==> src/rtl/load_store_unit.sv <==
// MEM-stage load/store controller: decodes RV32I funct3 into memory size codes,
// splits misaligned accesses into byte accesses, and registers load results for WB.
module load_store_unit #(
    parameter bit SPLIT_MISALIGNED = 1'b1
) (
    input  logic        clk,
    input  logic        reset,
    input  logic        req_valid,
    input  logic        req_load,
    input  logic        req_store,
    input  logic [2:0]  req_funct3,
    input  logic [31:0] req_addr,
    input  logic [31:0] req_wdata,
    input  logic [4:0]  req_rd,
    output logic        stall,
    output logic [31:0] mem_address,
    output logic [31:0] mem_data_in,
    output logic [1:0]  mem_write,
    output logic [1:0]  mem_data,
    input  logic [31:0] mem_rdata,
    output logic        wb_valid,
    output logic [4:0]  wb_rd,
    output logic [31:0] wb_data,
    output logic        misalign_err
);
    typedef enum logic {IDLE = 1'b0, SPLIT = 1'b1} state_t;

    typedef struct packed {
        logic [31:0] addr;
        logic [31:0] wdata;
        logic [2:0]  funct3;
        logic [4:0]  rd;
        logic        load;
    } req_t;

    state_t      state, state_nxt;
    req_t        cap;
    logic [1:0]  idx;
    logic [31:0] acc, acc_nxt, split_ext, aligned_ext;
    logic        is_load, is_store, legal, misal, start_split, last_byte;
    logic [1:0]  sz, last_idx;

    assign is_load  = req_valid & req_load & ~req_store;
    assign is_store = req_valid & req_store & ~req_load;
    assign sz       = req_funct3[1:0];

    always_comb begin
        legal = 1'b0;
        if (is_load)
            legal = req_funct3 inside {3'b000, 3'b001, 3'b010, 3'b100, 3'b101};
        else if (is_store)
            legal = req_funct3 inside {3'b000, 3'b001, 3'b010};
    end

    assign misal       = (sz == 2'b01 && req_addr[0]) || (sz == 2'b10 && req_addr[1:0] != 2'b00);
    assign start_split = SPLIT_MISALIGNED && legal && misal;
    assign last_idx    = (cap.funct3[1:0] == 2'b01) ? 2'd1 : 2'd3;
    assign last_byte   = (state == SPLIT) && (idx == last_idx);

    // State register
    always_ff @(posedge clk) begin
        if (reset) state <= IDLE;
        else       state <= state_nxt;
    end

    // Next-state logic
    always_comb begin
        state_nxt = state;
        case (state)
            IDLE:    if (start_split) state_nxt = SPLIT;
            SPLIT:   if (last_byte)   state_nxt = IDLE;
            default: state_nxt = IDLE;
        endcase
    end

    // Memory-side outputs; everything is quiet during reset so a split store is cut short
    always_comb begin
        mem_address = req_addr;
        mem_data_in = req_wdata;
        mem_write   = 2'b00;
        mem_data    = 2'b10;
        stall       = 1'b0;
        if (!reset) begin
            case (state)
                IDLE: begin
                    if (legal && !misal) begin
                        if (is_store) mem_write = sz + 2'd1;
                        else          mem_data  = sz;
                    end else if (start_split) begin
                        if (is_store) mem_write = 2'b01;
                        else          mem_data  = 2'b00;
                        stall = 1'b1;
                    end
                end
                SPLIT: begin
                    mem_address = cap.addr + {30'd0, idx};
                    mem_data_in = cap.wdata >> {idx, 3'b000};
                    if (cap.load) mem_data  = 2'b00;
                    else          mem_write = 2'b01;
                    stall = !last_byte;
                end
                default: ;
            endcase
        end
    end

    always_comb begin
        acc_nxt = acc;
        acc_nxt[{idx, 3'b000} +: 8] = mem_rdata[7:0];
    end

    always_comb begin
        case (cap.funct3)
            3'b001:  split_ext = {{16{acc_nxt[15]}}, acc_nxt[15:0]};
            3'b101:  split_ext = {16'd0, acc_nxt[15:0]};
            default: split_ext = acc_nxt;
        endcase
    end

    // Memory already sign-extends B/H; only the unsigned forms need zero-extension here
    always_comb begin
        case (req_funct3)
            3'b100:  aligned_ext = {24'd0, mem_rdata[7:0]};
            3'b101:  aligned_ext = {16'd0, mem_rdata[15:0]};
            default: aligned_ext = mem_rdata;
        endcase
    end

    always_ff @(posedge clk) begin
        if (reset) begin
            wb_valid     <= 1'b0;
            wb_rd        <= 5'd0;
            wb_data      <= 32'd0;
            misalign_err <= 1'b0;
            idx          <= 2'd0;
            acc          <= 32'd0;
            cap          <= '0;
        end else begin
            wb_valid     <= 1'b0;
            misalign_err <= 1'b0;
            if (state == IDLE) begin
                if (is_load && !legal) begin
                    wb_valid <= 1'b1;
                    wb_rd    <= req_rd;
                    wb_data  <= 32'd0;
                end else if (legal && !misal && is_load) begin
                    wb_valid <= 1'b1;
                    wb_rd    <= req_rd;
                    wb_data  <= aligned_ext;
                end else if (start_split) begin
                    cap <= '{addr: req_addr, wdata: req_wdata, funct3: req_funct3,
                             rd: req_rd, load: is_load};
                    acc <= {24'd0, mem_rdata[7:0]};
                    idx <= 2'd1;
                end else if (legal && misal) begin
                    misalign_err <= 1'b1;
                end
            end else begin
                acc <= acc_nxt;
                idx <= idx + 2'd1;
                if (last_byte) begin
                    idx <= 2'd0;
                    if (cap.load) begin
                        wb_valid <= 1'b1;
                        wb_rd    <= cap.rd;
                        wb_data  <= split_ext;
                    end
                end
            end
        end
    end
endmodule

==> config.mk <==
export PLATFORM = ihp-sg13g2
export DESIGN_NAME = load_store_unit
export DESIGN_NICKNAME = d
export VERILOG_FILES = /design/src/rtl/load_store_unit.sv
export SDC_FILE = /design/constraint.sdc
export NUM_CORES = 1
export LEC_CHECK = 0
export BUFFER_PORTS_ARGS = -buffer_cell sg13g2_buf_1
export CORE_MARGIN = 25
export CORE_UTILIZATION = 50
export CTS_CLUSTER_DIAMETER = 30
export DETAILED_ROUTE_END_ITERATION = 8
export PLACE_DENSITY = 0.83
export SLEW_MARGIN = 20
export SYNTH_ARGS = -nofsm -noshare
export SYNTH_HDL_FRONTEND = slang
export SYNTH_SLANG_ARGS = --single-unit
export TNS_END_PERCENT = 1
==> constraint.sdc <==
create_clock -name clk -period 1.7 [get_ports clk]
set_input_delay 0.085 -clock clk [delete_from_list [all_inputs] [get_ports clk]]
set_output_delay 0.085 -clock clk [all_outputs]
set_load 0.01 [all_outputs]
After elaboration in Yosys (flattened, before gate mapping)
Index checks and enable logic that the tools add are counted.
{"block": "word_totals", "ff_bits": 146, "inputBits": 109, "out_inout_bits": 108, "wordCells": 115}
{"block": "classes", "add_sub_neg": 4, "eq_ne": 14, "n_shift": 3, "mux": 54, "n_bitwise": 9, "reduce_logical": 20}
{"op": "two-way mux 32 bit", "n": 13}
{"op": "one-hot mux 32 bit (2 select lines)", "n": 2}
{"op": "adder 32 x 2 -> 32 bit", "n": 1}
{"op": "bitwise mux 32 bit", "n": 1}
{"op": "variable shift 8 x 7 -> 32 bit, first input constant", "n": 1}
{"op": "indexed part select 8 x 7 -> 32 bit", "n": 1}
{"op": "right shift 32 x 5 -> 32 bit", "n": 1}
{"op": "two-way mux 2 bit", "n": 15}
{"op": "two-way mux 5 bit", "n": 5}
{"op": "two-way mux 1 bit", "n": 14}
{"op": "equality test 3 bit, second input constant", "n": 3}
{"op": "one-hot mux 2 bit (2 select lines)", "n": 2}
{"op": "logical AND 1 bit", "n": 7}
{"op": "negator 5 -> 7 bit", "n": 1}
{"op": "equality test 3 x 1 -> 1 bit, second input constant", "n": 2}
{"op": "AND reduction 3 bit", "n": 2}
{"op": "nonzero test 3 bit", "n": 2}
{"op": "NOT 1 bit", "n": 5}
{"op": "nonzero test 5 bit", "n": 1}
{"op": "adder 2 x 1 -> 2 bit, second input constant", "n": 2}
{"op": "bitwise AND 1 bit", "n": 4}
{"op": "equality test 2 x 1 -> 1 bit, second input constant", "n": 2}
{"op": "inequality test 2 x 1 -> 1 bit, second input constant", "n": 2}
{"op": "inequality test 2 bit, second input constant", "n": 2}
{"op": "9 further kinds", "n": 13}

Logic depth before layout (Yosys ltp)
{"block": "depth", "ltp_word": 9, "mapped_depth": 10, "depth_no_buf": 5}

Worst setup path before layout
OpenSTA, ideal clock, no wires.
{"block": "synth_path", "path_kind": "in2reg", "from": "in req_funct3[0]", "to": "reg wb_data[13]", "setup_ns": 0.122, "arrival_time_ns": 1.151, "t_required_ns": 1.578, "slack_ns": 0.428, "path_stages": 10, "n_path_buf": 5, "cell_sequence": "buf_8 or2_1 a221oi_1 and3_1 buf_2 a21o_1 buf_2 buf_8 buf_8 mux2_1"}
{"block": "synth_between", "elab_chain_len": 8}
{"element": "start: declaration", "line_no": "11", "text": "input logic [2:0] req_funct3,"}
{"element": "equality test 3 x 1 -> 1 bit (tied with other cells)", "line_no": "50, 52"}
{"element": "nonzero test 3 bit or logical AND 1 bit (tied branches)", "line_no": "52, 55"}
{"element": "two-way mux 1 bit or logical OR 1 bit (tied branches)", "line_no": "51, 55"}
{"element": "two-way mux 1 bit or zero test 1 bit (tied branches)", "line_no": "49, 146"}
{"element": "zero test 1 bit or logical AND 1 bit (tied branches)", "line_no": "142, 146"}
{"element": "logical AND 1 bit, on equally long branches", "line_no": "142, 146"}
{"element": "nonzero test 3 bit (no source line) or two-way mux 32 bit (tied branches)"}
{"element": "AND reduction 3 bit (no source line) or two-way mux 32 bit (tied branches)"}
{"element": "end signal: assignment", "line_no": "149", "text": "wb_data <= aligned_ext;"}
{"element": "end signal: assignment", "line_no": "166", "text": "wb_data <= split_ext;"}
{"element": "end: declaration", "line_no": "23", "text": "output logic [31:0] wb_data,"}
Parallel ways exist; a longest one is shown, timed or not. The select of a mux whose other input is x is not followed.
A chain may end at the register's enable or synchronous reset.

Worst setup path in the final report
{"block": "layout_path", "from": "reg cap[48] (netlist bit)", "to": "out mem_address[29]"}
{"block": "layout_between", "elab_chain_len": 3}
{"element": "start: declaration", "line_no": "37", "text": "req_t cap;"}
{"element": "start signal: assignment", "line_no": "151", "text": "cap <= '{addr: req_addr, wdata: req_wdata, funct3: req_funct3,"}
{"element": "adder 32 x 2 -> 32 bit", "line_no": "96", "text": "mem_address = cap.addr + {30'd0, idx};"}
{"element": "two-way mux 32 bit", "line_no": "84", "text": "case (state)"}
{"element": "two-way mux 32 bit", "line_no": "83", "text": "if (!reset) begin"}
{"element": "end: declaration", "line_no": "16", "text": "output logic [31:0] mem_address,"}
Every way passes these cells.

==> impl_metrics.py <==
metrics = {
    "grt": {
        "antenna_found_initial": 0,
        "grt_pass1_wl_mm": 67.44,
        "grt_pass1_vias": 9691,
        "grt_max_degree": 17,
        "gr-total-overflow": 0,
        "grtUsageTotal": 0.1068,
    },
    "finish": {
        "finalNonFillerCells": 1695,
        "drive_gt1_frac": 0.07375,
        "area_growth_pct": 37.06,
        "fillers": 1421,
        "diodes": 0,
        "fin_area_um2": 22640,
        "finish.net_count": 1792,
    },
    "synthesis": {
        "synth.top_cells.by_area": "dfrbpq_1, nand2_1, mux2_1",
        "synth.top_cell.area_share": 0.4330,
        "synth_top_cell_by_area": "dfrbpq_1",
        "ys_warn_count": 1,
        "ys.flop_type": "dfrbpq_1",
        "synth_cell_types": 33,
        "syn_area_per_cell_um2": 14.36,
        "ys_ff_latch": 146,
        "synth_area_um2": 16520,
        "syn_inst": 1150,
        "seq_area_frac_synth": 0.4330,
    },
    "status": {
        "violations": "fanout limit, setup timing",
        "run_status": "finished, violations left",
    },
    "die": {
        "die_w_um": 231.8,
        "core_um2": 32150,
        "ios": 217,
        "die_h_um": 231.8,
        "start_util": 0.5138,
        "tap_cells": 0,
        "die-area_um2": 53710,
        "rows": 47,
    },
    "routing": {
        "dr_total_vias": 9888,
        "wirelength_mm": 44.73,
        "firstDrtPassIters": 5,
        "wire_per_inst_um": 26.39,
        "drtIter0Drc": 732,
        "route.detailed.drc": 0,
        "via_per_inst": 5.834,
        "antenna_left": 0,
    },
    "timing": {
        "setup_violations": 3,
        "drv_fanout": 1,
        "max_slew_margin": 0.8290,
        "fmax_mhz": 571.6,
        "clock_skew_ns": 0.009827,
        "tns_ns": -0.06039,
        "slew_viol_final": 0,
        "layout_setup_ws_ns": -0.04956,
        "finalCritPeriodShare": 1.029,
        "hold_viol_final": 0,
        "worst_pin_slew_ns": 0.4287,
        "min_period_ns": 1.750,
        "rsz0062_at_grt": "true",
    },
    "setup_path": {
        "worstSetupPathType": "flop to output pin",
        "cp-end-kind": "output pin",
        "timing.rr.start": "state",
        "worstPathMaxFanout": 8,
        "cp.required_ns": 1.62,
        "start_kind": "flop",
        "startpoint": "cap[48]",
        "cp.arrival_ns": 1.66,
        "r2r_slack_ns": 0.15,
    },
    "power_and_ir_drop": {
        "power_frac_seq": 0.497,
        "net-switching-power_uw": 1695,
        "combPwrFrac": 0.081,
        "p_leak_uw": 0.7611,
        "switching_share": 0.1764,
        "power.density_nw_per_um2": 424.6,
        "vdd_drop_max_mv": 11.28,
        "pwr-share-clk": 0.422,
        "internal_power_uw": 7917,
    },
    "place": {
        "io_buffers": 215,
        "post_dp_cell_area_um2": 19110,
        "dp_cells": 1522,
        "gp_congestion": 0.5809,
        "pre_cts_slack_ns": 0.1104,
        "dp_hpwl_mm": 32.57,
    },
    "clocking": {
        "cts_made_buffers": 49,
        "clkLatencyLatePin_ns": 0.37,
        "clockBufferDepth": 3,
        "cts_tree": "done",
        "cts.clk_slew.worst_paths_ns": 0.03,
        "cts_root_buf": "buf_8",
        "cts_num_sinks": 146,
        "htreeDepth": 5,
    },
    "worst_hold_path": {
        "hp-class": "input port to flop",
        "worstHoldStart": "mem_rdata[6]",
    },
    "run": {
        "drv_cap": 0,
    },
}
==> layer usage <==
layer / track usage / wire, um / up-vias / part of all wire
Metal3: 0.1575 / 18440 / 446 / 0.41
Metal5: 0 / 27 / - / 0.00060
Metal2: 0.2734 / 22830 / 4549 / 0.51
Metal4: 0.009451 / 3430 / 6 / 0.077
Metal1: - / - / 4887 / -
==> cell usage after synthesis (8+ instances only) <==
master / count
a21oi_1: 128
a221oi_1: 18
a22oi_1: 27
and2_1: 14
buf_1: 87
buf_2: 16
dfrbpq_1: 146
inv_1: 63
mux2_1: 69
nand2_1: 271
nand2b_1: 8
nand3_1: 17
nand3b_1: 10
nand4_1: 8
nor2_1: 24
nor2b_1: 50
nor3_1: 13
nor4_1: 8
o21ai_1: 103
or2_1: 12
xnor2_1: 28
==> power by group through the flow <==
stage	Sequential [uW]	Clock [uW]	Combinational, uW
3_5_place_dp	4810	0	611
6_report	4780	4050	781
3_3_place_gp	4810	0	602
4_1_cts	4770	4080	749
5_1_grt	4780	4260	852
2_1_floorplan	4810	0	376
==> worst max-delay path, stage by stage (launching register included) <==
cell,delay [ns]
dfrbpq_2,0.21
nand4_1,0.14
or4_1,0.21
buf_4,0.10
buf_8,0.09
nor4_2,0.15
xnor2_1,0.13
o21ai_1,0.15
buf_2,0.12
==> cell type report <==
class / instances / area, um^2 / share of cell area
Multi-Input combinational cell: 827 / 8185 / 0.3615
Tie cell: 147 / 1067 / 0.04712
Clock inverter: 14 / 76.20 / 0.003366
Inverter: 63 / 342.9 / 0.01515
Timing Repair Buffer: 449 / 4286 / 0.1893
Sequential cell: 146 / 7180 / 0.3171
Clock buffer: 49 / 1504 / 0.06644
==> logic make-up after synthesis <==
kind of cell           share of synthesized area
multiplexers                             0.07580
flip-flops                                0.4330
AND/OR/NAND/NOR                           0.2185
XOR/XNOR                                 0.03076
buffers and inverters                    0.07898
AO/OA/AOI/OAI                             0.1621
other                                  0.0008788
==> timing repair <==
action                                 4_1_cts  5_1_grt
gates resized for setup                     26       43
setup endpoints to repair                   34       54
setup buffers                                5       12
pin swaps                                    6       11
endpoints found under the hold margin       96        1
hold buffers                                92        1
==> through the flow <==
| stage | hold WS [ns] | utilization | total power (uW) |
|---|---|---|---|
| final | 0.03895 | 0.7042 | 9613 |
| after global routing | 0.001989 | 0.7042 | 9888 |
| after CTS | 0.002949 | 0.6961 | 9605 |
| after detailed placement | 0.2646 | 0.5943 | 5423 |
| after global placement | 0.2641 | 0.5943 | 5412 |
| after floorplan | 0.1908 | - | 5185 |
==> registers in the layout, indices dropped and copies added, names as in the netlist <==
| signal | cells |
|---|---|
| wb_rd | 5 |
| acc | 32 |
| state | 1 |
| wb_valid | 1 |
| cap | 73 |
| idx | 2 |
| wb_data | 32 |
==> final timing paths <==
kind | to | cells past startpoint
hold / removal | acc[22] | 3
setup / recovery | mem_address[29] | 8
hold reg to reg | cap[4] | 2
setup reg to reg | cap[67] | 7
==> cells in the final DEF, fill, tap and decap left out, types with 2 or more instances in the layout <==
cell type,n
inv_1,77
buf_8,39
mux2_1,69
o21ai_1,103
dfrbpq_1,131
a22oi_1,27
nand2_1,271
dlygate4sd3_1,93
a221oi_1,18
nor2_2,3
xor2_1,7
nor2b_1,49
buf_1,315
and2_1,14
buf_4,4
and3_1,3
a21oi_1,128
dfrbpq_2,15
buf_16,16
xnor2_1,28
nor2_1,22
nand3b_1,10
or2_1,12
buf_2,31
nand2b_1,7
nand4_1,8
or3_1,2
tiehi,146
and4_1,2
nor4_2,7
nand3_1,17
nor3_2,6
nor3_1,7
(Power assumes the default switching activity.)
